File: src/rtl/addsub_serial.sv
// addsub_serial: digit-serial two's-complement adder/subtractor.
// Each RUN cycle adds DIGIT bits of the two operand shift registers.
// After N = WIDTH/DIGIT cycles it publishes the result with carry,
// overflow and zero flags. Subtraction is done as A + ~B + 1.
// Accumulate ops take the held result as the A operand.
module addsub_serial #(
   parameter int WIDTH = 8,
   parameter int DIGIT = 1
) (
   input  logic             clk,
   input  logic             rst_n,
   input  logic             start,
   input  logic [1:0]       op,
   input  logic [WIDTH-1:0] a,
   input  logic [WIDTH-1:0] b,
   output logic             busy,
   output logic             done,
   output logic [WIDTH-1:0] result,
   output logic             cout,
   output logic             ovf,
   output logic             zero
);

   localparam int N  = WIDTH / DIGIT;
   localparam int CW = (N > 1) ? $clog2(N) : 1;

   typedef enum logic [1:0] {
      ST_IDLE = 2'd0,
      ST_RUN  = 2'd1,
      ST_DONE = 2'd2
   } state_t;

   state_t           state_r;
   logic [WIDTH-1:0] sa_r;
   logic [WIDTH-1:0] sb_r;
   logic [WIDTH-1:0] sum_r;
   logic             carry_r;
   logic [CW-1:0]    cnt_r;

   logic [DIGIT-1:0]       dig_sum_s;
   logic                   dig_cout_s;
   logic                   dig_cmsb_s;
   logic [WIDTH+DIGIT-1:0] sum_cat_s;
   logic [WIDTH-1:0]       sum_next_s;
   logic                   last_s;

   // Ripple-add one digit.
   // Returns {carry out, carry into the digit's top bit, sum bits}.
   function automatic logic [DIGIT+1:0] digit_add(
      input logic [DIGIT-1:0] x,
      input logic [DIGIT-1:0] y,
      input logic             cin
   );
      logic [DIGIT-1:0] s;
      logic             c;
      logic             cm;
      s  = {DIGIT{1'b0}};
      c  = cin;
      cm = cin;
      for (int i = 0; i < DIGIT; i++) begin
         cm   = c;
         s[i] = x[i] ^ y[i] ^ c;
         c    = (x[i] & y[i]) | (c & (x[i] ^ y[i]));
      end
      return {c, cm, s};
   endfunction

   // Digit adder datapath.
   // The new sum digit enters the top of the sum register.
   always_comb begin
      {dig_cout_s, dig_cmsb_s, dig_sum_s} =
         digit_add(sa_r[DIGIT-1:0], sb_r[DIGIT-1:0], carry_r);
      sum_cat_s  = {dig_sum_s, sum_r};
      sum_next_s = sum_cat_s[WIDTH+DIGIT-1:DIGIT];
      last_s     = (cnt_r == CW'(N - 1));
   end

   // Control FSM, operand shift registers and registered outputs.
   always_ff @(posedge clk or negedge rst_n) begin
      if (!rst_n) begin
         state_r <= ST_IDLE;
         sa_r    <= {WIDTH{1'b0}};
         sb_r    <= {WIDTH{1'b0}};
         sum_r   <= {WIDTH{1'b0}};
         carry_r <= 1'b0;
         cnt_r   <= {CW{1'b0}};
         busy    <= 1'b0;
         done    <= 1'b0;
         result  <= {WIDTH{1'b0}};
         cout    <= 1'b0;
         ovf     <= 1'b0;
         zero    <= 1'b0;
      end else begin
         case (state_r)
            ST_IDLE: begin
               done <= 1'b0;
               if (start) begin
                  sa_r    <= op[1] ? result : a;
                  sb_r    <= op[0] ? ~b : b;
                  carry_r <= op[0];
                  sum_r   <= {WIDTH{1'b0}};
                  cnt_r   <= {CW{1'b0}};
                  busy    <= 1'b1;
                  state_r <= ST_RUN;
               end else begin
                  state_r <= ST_IDLE;
               end
            end
            ST_RUN: begin
               sa_r    <= sa_r >> DIGIT;
               sb_r    <= sb_r >> DIGIT;
               carry_r <= dig_cout_s;
               sum_r   <= sum_next_s;
               cnt_r   <= cnt_r + CW'(1);
               if (last_s) begin
                  // Publish on the edge that enters DONE.
                  result  <= sum_next_s;
                  cout    <= dig_cout_s;
                  ovf     <= dig_cmsb_s ^ dig_cout_s;
                  zero    <= (sum_next_s == {WIDTH{1'b0}});
                  done    <= 1'b1;
                  busy    <= 1'b0;
                  state_r <= ST_DONE;
               end else begin
                  state_r <= ST_RUN;
               end
            end
            ST_DONE: begin
               done    <= 1'b0;
               state_r <= ST_IDLE;
            end
            default: begin
               busy    <= 1'b0;
               done    <= 1'b0;
               state_r <= ST_IDLE;
            end
         endcase
      end
   end

endmodule

File: config.mk
export PLATFORM = asap7
export DESIGN_NAME = addsub_serial
export DESIGN_NICKNAME = d
export VERILOG_FILES = /design/src/rtl/addsub_serial.sv
export SDC_FILE = /design/constraint.sdc
export NUM_CORES = 1
export LEC_CHECK = 0
export ABC_AREA = 1
export BUFFER_PORTS_ARGS = -buffer_cell BUFx2_ASAP7_75t_R
export CORE_ASPECT_RATIO = 0.5
export CORE_UTILIZATION = 54
export CORNER = TC
export CTS_BUF_LIST = BUFx4_ASAP7_75t_R
export CTS_CLUSTER_SIZE = 12
export DETAILED_ROUTE_END_ITERATION = 8
export PLACE_DENSITY = 0.79
export RECOVER_POWER = 100
export SYNTH_ARGS = -nofsm -noshare
export SYNTH_HDL_FRONTEND = slang
export SYNTH_SLANG_ARGS = --single-unit
File: constraint.sdc
# times in ps, capacitances in fF
create_clock -name clk -period 260 [get_ports clk]
set_clock_uncertainty 20 [all_clocks]
set_input_delay 13 -clock clk [delete_from_list [all_inputs] [get_ports clk]]
set_output_delay 13 -clock clk [all_outputs]
set_load 2 [all_outputs]
==> results.md, run 1 <==
* Outcome: finished, violations left
* Failing checks: negative hold slack
* Min setup slack post-route at 10.3 ps
* Root Driver: BUFx4
* Flops & latches, synth at 42
* Slew headroom at 0.403
* Chip Width at 13.8 um
* Tot GR Track Use at 0.0801
* WL/cell at 1.60 um
* P_leak at 30.2 nW
* Switching power at 0.486 mW
* Vias in the first global route at 2454
* Combinational Power Share at 0.554
* Num rows at 21
* CTS max path bufs at 2
* Sequential power share at 0.348
* Final nets at 391
* Crit path launch: carry_r
* Critical path data required time at 292 ps
* Unique cell type count in the Yosys netlist at 28
* Final setup viols at 0
* HP Class: input pin to async pin
* Slew Viols, Final at 0
* Ys Warns at 1
* Max cap viols at 0
* Slew at the pin closest to its max-slew limit at 191 ps
* Tmin final at 250 ps
* GP Congestion at 0.534
* Worst-Skew Late Latency at 56 ps
* Die Footprint at 109 sq um
* Synth Instances at 243
* CP Class: register to register
* Multi-input combinational cell area at 17.6 sq um
* Clock power share at 0.098
* Seq/Total Area, Yosys at 0.425
* M3 wire len at 317 um
* Drt pass-1 iters at 4
* CP Launch Type: register
* Final antenna-violating net count at 0
* I/O Buffers at 33
* WL final at 661 um
* Max Fclk at 4000 MHz
* Syn Area/Cell at 0.154 sq um
* TritonCTS Buffers at 5
* FILL cells at 311
* R2R Path End: zero
* Tcrit/Tclk final at 0.960
* M2 wire length at 251 um
* R2R setup slack at 10 ps
* Largest net degree at the start of global routing at 43
* DRC viols at 0
* Detailed router's first-iteration violation count at 19
* Inst Count DP at 357
* Area Growth Syn to Fin at 23.8%
* CTS tree: done
* Routed wl M4 at 60 um
* ANT cells at 0
* Number of H-tree levels at 2
* Maximum vdd ir drop at 0.00959 V
* Dpl ws at 6.51 ps
* Crit path max fanout at 3
* IO Pins at 34
* Global route overflow at 0
* Die height at 7.89 um
* Setup crit end kind: register
* Effective utilization at floorplan at 0.564
* Power per standard cell area at 22700 nW/um^2
* Netlist Area Pre-Place at 37.5 sq um
* Hpwl dp at 465 um
* Share of cells above drive strength 1 at 0.359
* Final Hold Vio Count at 13
* Worst endpoint data arrival time at 281 ps
* FF-to-FF path depth at 6
* Avg Vias per Cell at 6.05
* Internal power at 0.568 mW
* Register Area at 15.9 sq um
* Reg-to-Reg Start: carry_r
* Worst hold slack at -3.70 ps
* CTS clock-pin slew for the worst setup and hold paths at 23 ps
* CORE AREA at 66.4 sq um
* Setup TNS at 0 ps
* First-pass GRT wire length at 1120 um
* Vias at 2492
* TritonCTS Sinks at 42
* Sw frac at 0.461
* RSZ-0062 raised after global routing: no
* Final Non-Filler Cells at 412
* Utilization after layout at 0.698
==> sequential cells by signal (all words and copies together), names as in the netlist, 2 cells and up <==
| register | flops |
|---|---|
| sum_r | 7 |
| result | 8 |
| state_r | 2 |
| cnt_r | 3 |
| sa_r | 8 |
| sb_r | 8 |
==> area by class of cell <==
cell class / instances / share of cell area
Timing Repair Buffer: 93 / 0.157
Clock inverter: 2 / 0.00252
Multi-Input combinational cell: 148 / 0.379
Tie cell: 42 / 0.0396
Tap cell: 42 / 0.0264
Clock buffer: 6 / 0.0132
Inverter: 37 / 0.0396
Sequential cell: 42 / 0.343
==> worst max-delay path by stage <==
stage	to	slack [ps]
global placement	zero	14
finish	zero	10
detailed placement	zero	7
floorplan	zero	0.5
global route	zero	2
CTS	zero	3
==> metal layers <==
metal / GRT usage / vias to the layer above / share of wire
M6: 0 / 0 / 0
M7: 0 / - / 0
M2: 0.188 / 1364 / 0.38
M1: - / 968 / -
M4: 0.0214 / 31 / 0.091
M5: 0.0240 / 0 / 0.048
M3: 0.159 / 129 / 0.48
==> timing repair <==
item,CTS,global route
endpoints found under the hold margin,67,0
endpoints found under the setup margin,0,2
resized for setup,0,0
hold buffers,45,0
setup buffers,0,2
==> critical path: stages (launching register included) <==
cell	delay [ps]
DFFASRHQNx1	67
INVx2	15
FAx1	74
NAND2x1	29
NOR2x1	15
NAND2x1	14
OAI21x1	11
==> cells in the final DEF (no fill, tap or decap) <==
cell type / instances
AND2x2: 1
AND3x1: 1
AO21x1: 1
AOI21x1: 23
BUFx2: 80
BUFx3: 8
BUFx4: 6
BUFx6f: 5
DFFASRHQNx1: 42
FAx1: 1
INVx1: 32
INVx2: 5
INVx6: 1
INVx8: 1
NAND2x1: 32
NAND2x2: 13
NOR2x1: 13
NOR2x2: 1
NOR3x1: 15
OA21x2: 2
OAI21x1: 26
OAI22x1: 8
OR2x2: 1
OR3x1: 1
TIEHIx1: 42
XNOR2x2: 2
XOR2x2: 7
==> cells in the mapped netlist (all sizes together) <==
cell       count  area [sq um]
AOI21         23          2.68
INV           37          1.84
NOR2          14          1.28
XNOR2          2         0.321
OAI22          8          1.17
OAI21         26          3.03
DFFASRHQN     42          15.9
XOR2           7          1.12
OR3            1        0.0875
AND2           1        0.0875
NOR3          15          2.41
TIEHI          1        0.0437
BUF           15          2.10
NAND2         45          4.69
OR2            1        0.0875
FA             1         0.204
AND3           1        0.0875
OA21           2         0.204
AO21           1        0.0875
==> cell families (layout without fill, tap and decap cells) <==
| kind of cell | Yosys count | in the layout | synth area share |
|---|---|---|---|
| buf+inv | 52 | 138 | 0.105 |
| simple gates | 78 | 78 | 0.233 |
| xor+xnor | 9 | 9 | 0.0385 |
| flops | 42 | 42 | 0.425 |
| compound gates | 60 | 60 | 0.192 |
| fa+ha+maj | 1 | 1 | 0.00545 |
| other cells | 1 | 42 | 0.00117 |
==> through the flow <==
step | total power [mW] | cell area [sq um]
2_1_floorplan | 0.847 | 39.3
3_3_place_gp | 0.921 | 42.2
3_5_place_dp | 0.929 | 42.2
4_1_cts | 1.05 | 46.2
5_1_grt | 1.10 | 46.4
6_report | 1.05 | 46.4
==> power by group through the flow <==
stage	sequential [mW]	combinational, mW	clock [mW]
5_1_grt	0.372	0.613	0.110
6_report	0.367	0.584	0.104
3_3_place_gp	0.369	0.551	0
2_1_floorplan	0.361	0.487	0
3_5_place_dp	0.371	0.558	0
4_1_cts	0.366	0.578	0.105
No activity file was read; power rests on OpenSTA's default activity.
==> run 2: changes to the inputs <==
Settings changed: PLACE_DENSITY 0.79 to 0.75.
==> run 2 against run 1 <==
Against the previous run:
- the run still ends with negative hold slack unresolved
- setup slack got worse by 2.5 ps
- routed wire length decreased by 0.91%
- sequential share of layout area increased by 0.32 points
- global-route usage about the same
- hold slack got worse by 3.6 ps
- design area decreased by 0.91%
==> results.md, run 2 (synthesis results as in run 1) <==
* TritonCTS Buffers at 5 (unchanged)
* Root Driver: BUFx4
* R2R Path End: sb_r[6]
* CTS tree: done
* DRC viols at 0 (unchanged)
* Die height at 7.89 um (unchanged)
* IO Pins at 34 (unchanged)
* CTS clock-pin slew for the worst setup and hold paths at 25 ps (about the same)
* P_leak at 29.3 nW (-2.9%)
* ANT cells at 0 (unchanged)
* Max Fclk at 3960 MHz (-1.0%)
* Worst endpoint data arrival time at 271 ps (-10 ps)
* Final antenna-violating net count at 0 (unchanged)
* Commonest non-fill, non-tap cells in the layout: 81 x BUFx2, 42 x DFFASRHQNx1, 42 x TIEHIx1
* Largest net degree at the start of global routing at 43 (unchanged)
* CORE AREA at 66.4 sq um (unchanged)
* First-pass GRT wire length at 1120 um (about the same)
* HP Class: input pin to async pin
* Commonest non-fill, non-tap cell in the layout: BUFx2
* Tot Pwr at 1.03 mW (-2.5%)
* FF-to-FF path depth at 4 (-2)
* Worst Setup EP: sb_r[6]
* TritonCTS Sinks at 42 (unchanged)
* Worst-Skew Late Latency at 57 ps (about the same)
* Drt pass-1 iters at 2 (-2)
* CP Launch Type: register
* Number of H-tree levels at 2 (unchanged)
* Crit path launch: state_r[1]
* Crit path max fanout at 8 (+5)
* WL/cell at 1.59 um (-0.67%)
* Tmin final at 252 ps (+2.54 ps)
* Final Non-Filler Cells at 411 (-0.24%)
* CP Class: register to register
* Power per standard cell area at 22400 nW/um^2 (-1.6%)
* RSZ-0062 raised after global routing: no
* Vias in the first global route at 2482 (+1.1%)
* Worst hold slack at -7.34 ps (-3.65 ps)
* Detailed router's first-iteration violation count at 44 (+25)
* Effective utilization at floorplan at 0.564 (unchanged)
* Critical path data required time at 279 ps (-13 ps)
* Die Footprint at 109 sq um (unchanged)
* Outcome: finished, violations left
* R2R setup slack at 8 ps (-3 ps)
* Maximum vdd ir drop at 0.0100 V (+4.6%)
* Max cap viols at 0 (unchanged)
* Hpwl dp at 474 um (+2.1%)
* Num rows at 21 (unchanged)
* Final Cell Area at 45.9 sq um (-0.91%)
* Tot GR Track Use at 0.0804 (+0.000344)
* Global route overflow at 0 (unchanged)
* I/O Buffers at 33 (unchanged)
* Reg-to-Reg Start: state_r[1]
* Avg Vias per Cell at 6.09 (+0.77%)
* Area Growth Syn to Fin at 22.7%
* CTS max path bufs at 2 (unchanged)
* Final setup viols at 0 (unchanged)
* Vias at 2505 (+0.52%)
* Chip Width at 13.8 um (unchanged)
* Setup TNS at 0 ps (unchanged)
* Biggest regs: result (8), sa_r (8), sb_r (8)
* Share of cells above drive strength 1 at 0.360 (+0.000974)
* Slew Viols, Final at 0 (unchanged)
* Failing checks: negative hold slack
* Min setup slack post-route at 7.73 ps (-2.54 ps)
* Tcrit/Tclk final at 0.970 (+0.00979)
* Slew at the pin closest to its max-slew limit at 188 ps (-3.06 ps)
* WL final at 655 um (-0.91%)
* Final nets at 390 (-0.26%)
* Utilization after layout at 0.691 (-0.00636)
* Final Hold Vio Count at 14 (+1)
* Slew headroom at 0.412 (+0.00957)
* Inst Count DP at 355 (-0.56%)
* Placed instance area at 41.8 sq um (-0.97%)
* GP Congestion at 0.510 (-4.5%)
* Dpl ws at 0.922 ps (-5.59 ps)
* Setup crit end kind: register
-- run 2: changes by cell type in the layout (fill, tap and decap cells not counted), sizes merged --
cell  delta
BUF      -2
INV      +1
-- run 2: worst min path at each step --
stage | depth (start not counted) | end | slack, ps
6_report | 3 | result[1] | -7
5_1_grt | 4 | sa_r[4] | 3
3_5_place_dp | 3 | sb_r[7] | 27
4_1_cts | 4 | sa_r[4] | 0.2
2_1_floorplan | 0 | busy | -28
3_3_place_gp | 3 | sb_r[7] | 27
-- run 2: layer usage --
metal	share of wire	up-vias	wire length, um	global-route usage
M7	0	-	0	0
M6	0	0	0	0
M5	0.035	0	23	0.0215
M4	0.093	27	61	0.0261
M3	0.49	135	321	0.166
M2	0.38	1377	249	0.179
M1	-	966	-	-
-- run 2: layout make-up --
cell class / count / area [sq um]
fill: 335 / 20.5
multi-input combinational: 148 / 17.6
sequential: 42 / 15.9
timing repair buffer: 92 / 6.87
inverter: 37 / 1.85
tie: 42 / 1.84
tap: 42 / 1.22
clock buffer: 5 / 0.510
clock inverter: 3 / 0.175
-- run 2: worst max-delay path: stages, from the launching register on --
cell and delay (ps):
DFFASRHQNx1 92, AND3x1 44, BUFx2 42, NAND2x1 18, NAND2x1 16
-- run 2: repair_timing --
item / CTS / global route
hold buffers: 47 / 0
resized for setup: 0 / 1
pin swaps: 1 / 2
hold endpoints to repair: 61 / 0
setup endpoints to repair: 1 / 3
setup buffers: 0 / 1
-- run 2: where the power goes --
group	total [mW]	switching, mW	leakage [nW]	internal, mW
Combinational	0.560	0.339	21.8	0.221
Sequential	0.367	0.0793	6.77	0.287
Clock	0.100	0.0623	0.750	0.0379
==> run 3: changes to the inputs <==
Settings changed: CORE_ASPECT_RATIO 0.5 to unset.
==> run 3 against run 2 <==
Against the previous run:
- the run now ends clean
- utilization up 0.66 points
- design area up 1.7%
- routed wire length rose by 0.31%
- setup slack worse by 3.2 ps
- global-route usage is 0.13 points lower
- combinational power barely moved
- total power increased by 0.81%
- hold slack improved by 15 ps
- highest routed layer unchanged
- final cell count rose by 4.9%
- die area fell by 1.9%
==> results.md, run 3 (synthesis results as in run 1) <==
* Num rows at 30 (+43%)
* Max Fclk at 3910 MHz (-1.3%)
* Drt pass-1 iters at 2 (unchanged)
* Clock power share at 0.105 (+0.008)
* Setup bufs post-CTS at 0 (unchanged)
* CTS max path bufs at 2 (unchanged)
* Internal power at 0.548 mW (+0.31%)
* Die Footprint at 107 sq um (-1.9%)
* Crit path launch: state_r[1]
* Area Growth Syn to Fin at 24.7%
* Die height at 10.3 um (+31%)
* I/O Buffers at 33 (unchanged)
* M3 wire len at 345 um (+7.5%)
* Commonest non-fill, non-tap cells in the layout: 85 x BUFx2, 42 x DFFASRHQNx1, 42 x TIEHIx1
* Tcrit/Tclk final at 0.983 (+0.0124)
* CTS clock-pin slew for the worst setup and hold paths at 27 ps (+2 ps)
* Chip Width at 10.3 um (-25%)
* Root Driver: BUFx4
* Multi-input combinational cell area at 17.6 sq um (unchanged)
* Worst endpoint data arrival time at 278 ps (+7 ps)
* Register Area at 15.9 sq um (unchanged)
* Slew at the pin closest to its max-slew limit at 191 ps (+3.12 ps)
* FILL cells at 355 (+6.0%)
* Crit path max fanout at 8 (unchanged)
* CTS tree: done
* M2 wire length at 234 um (-6.0%)
* P_leak at 29.6 nW (+0.85%)
* Outcome: finished, final reports clean
* Worst-Skew Late Latency at 58 ps (about the same)
* Sw frac at 0.470 (+0.00265)
* Vias at 2507 (+0.080%)
* Vias in the first global route at 2422 (-2.4%)
* R2R Path End: sb_r[2]
* Final nets at 392 (+0.51%)
* Slew headroom at 0.403 (-0.00976)
* Combinational Power Share at 0.541 (-0.004)
* Switching power at 0.487 mW (+1.4%)
* Detailed router's first-iteration violation count at 54 (+23%)
* Tot GR Track Use at 0.0791 (-0.00133)
* Largest net degree at the start of global routing at 43 (unchanged)
* GP Congestion at 0.519 (+1.7%)
* Dpl ws at 6.96 ps (+6.04 ps)
* R2R setup slack at 5 ps (-3 ps)
* TritonCTS Sinks at 42 (unchanged)
* Biggest regs: result (8), sa_r (8), sb_r (8)
* Setup TNS at 0 ps (unchanged)
* Avg Vias per Cell at 5.82 (-4.6%)
* CP Launch Type: register
* Min setup slack post-route at 4.51 ps (-3.22 ps)
* Effective utilization at floorplan at 0.560 (-0.00405)
* Max cap viols at 0 (unchanged)
* Reg-to-Reg Start: state_r[1]
* Final setup viols at 0 (unchanged)
* Routed wl M4 at 45 um (-26%)
* WL/cell at 1.52 um (-4.3%)
* ANT cells at 0 (unchanged)
* Sequential power share at 0.355 (-0.002)
* Hpwl dp at 461 um (-2.9%)
* WL final at 657 um (+0.31%)
* Final antenna-violating net count at 0 (unchanged)
* First-pass GRT wire length at 1110 um (-1.2%)
* CP Class: register to register
* Slew Viols, Final at 0 (unchanged)
* IO Pins at 34 (unchanged)
* CORE AREA at 66.9 sq um (+0.72%)
* Share of cells above drive strength 1 at 0.361 (+0.000752)
* FF-to-FF path depth at 4 (unchanged)
* RSZ-0062 raised after global routing: no
* DRC viols at 0 (unchanged)
* HP Class: input pin to register
* Final Hold Vio Count at 0 (-14)
* TritonCTS Buffers at 5 (unchanged)
* Setup crit end kind: register
* Number of H-tree levels at 2 (unchanged)
* Maximum vdd ir drop at 0.00576 V (-43%)
* Commonest non-fill, non-tap cell in the layout: BUFx2
* Critical path data required time at 282 ps (+4 ps)
* Worst Setup EP: sb_r[2]
* Power per standard cell area at 22200 nW/um^2 (-0.85%)
* Global route overflow at 0 (unchanged)
* Tmin final at 255 ps (+3.22 ps)
[run 3: cell count changes in the layout (fill, tap and decap cells not counted), sizes merged]
cell	before	now
BUF	97	99
[run 3: final cells by class]
type                            instances  share of cell area
Multi-Input combinational cell        148               0.376
Sequential cell                        42               0.341
Timing Repair Buffer                   94               0.151
Inverter                               37              0.0396
Tie cell                               42              0.0393
Tap cell                               60              0.0375
Clock buffer                            5              0.0109
Clock inverter                          3             0.00531
[run 3: power by group through the flow]
| stage | Clock (mW) | Sequential (mW) | Combinational, mW |
|---|---|---|---|
| after floorplan | 0 | 0.361 | 0.487 |
| after global placement | 0 | 0.371 | 0.536 |
| after detailed placement | 0 | 0.373 | 0.542 |
| after CTS | 0.110 | 0.368 | 0.564 |
| after global routing | 0.114 | 0.373 | 0.589 |
| final | 0.108 | 0.367 | 0.560 |
[run 3: how the worst min path moves through the flow]
| stage | startpoint | endpoint | slack (ps) | depth (start not counted) |
|---|---|---|---|---|
| floorplan | rst_n | busy | -28 | 0 |
| global placement | b[7] | sb_r[7] | 27 | 3 |
| detailed placement | b[7] | sb_r[7] | 27 | 3 |
| CTS | start | state_r[0] | 4 | 5 |
| global route | start | state_r[0] | 7 | 5 |
| finish | start | state_r[0] | 8 | 5 |
[run 3: critical path, stage by stage (launching register included)]
cell and delay, ps:
DFFASRHQNx1 96, AND3x1 45, BUFx2 43, NAND2x1 20
NAND2x2 15
[run 3: through the flow]
step | hold slack [ps] | std cells | power [mW] | utilization | instance area, sq um
floorplan | -28.2 | 284 | 0.847 | - | 39.3
global placement | 26.9 | 372 | 0.908 | 0.631 | 42.3
detailed placement | 26.9 | 372 | 0.915 | 0.631 | 42.3
CTS | 3.81 | 431 | 1.04 | 0.698 | 46.7
global route | 6.97 | 431 | 1.08 | 0.698 | 46.7
finish | 7.96 | 431 | 1.04 | 0.698 | 46.7
[run 3: timing repair]
action                                  CTS  global route
endpoints found under the setup margin    0             6
hold endpoints to repair                 68             0
resized for setup                         0             1
hold buffers                             51             0
[run 3: layer usage]
metal,global-route usage,part of all wire
M7,0,0
M5,0.0288,0.047
M6,0,0
M2,0.168,0.36
M4,0.0210,0.068
M3,0.167,0.53
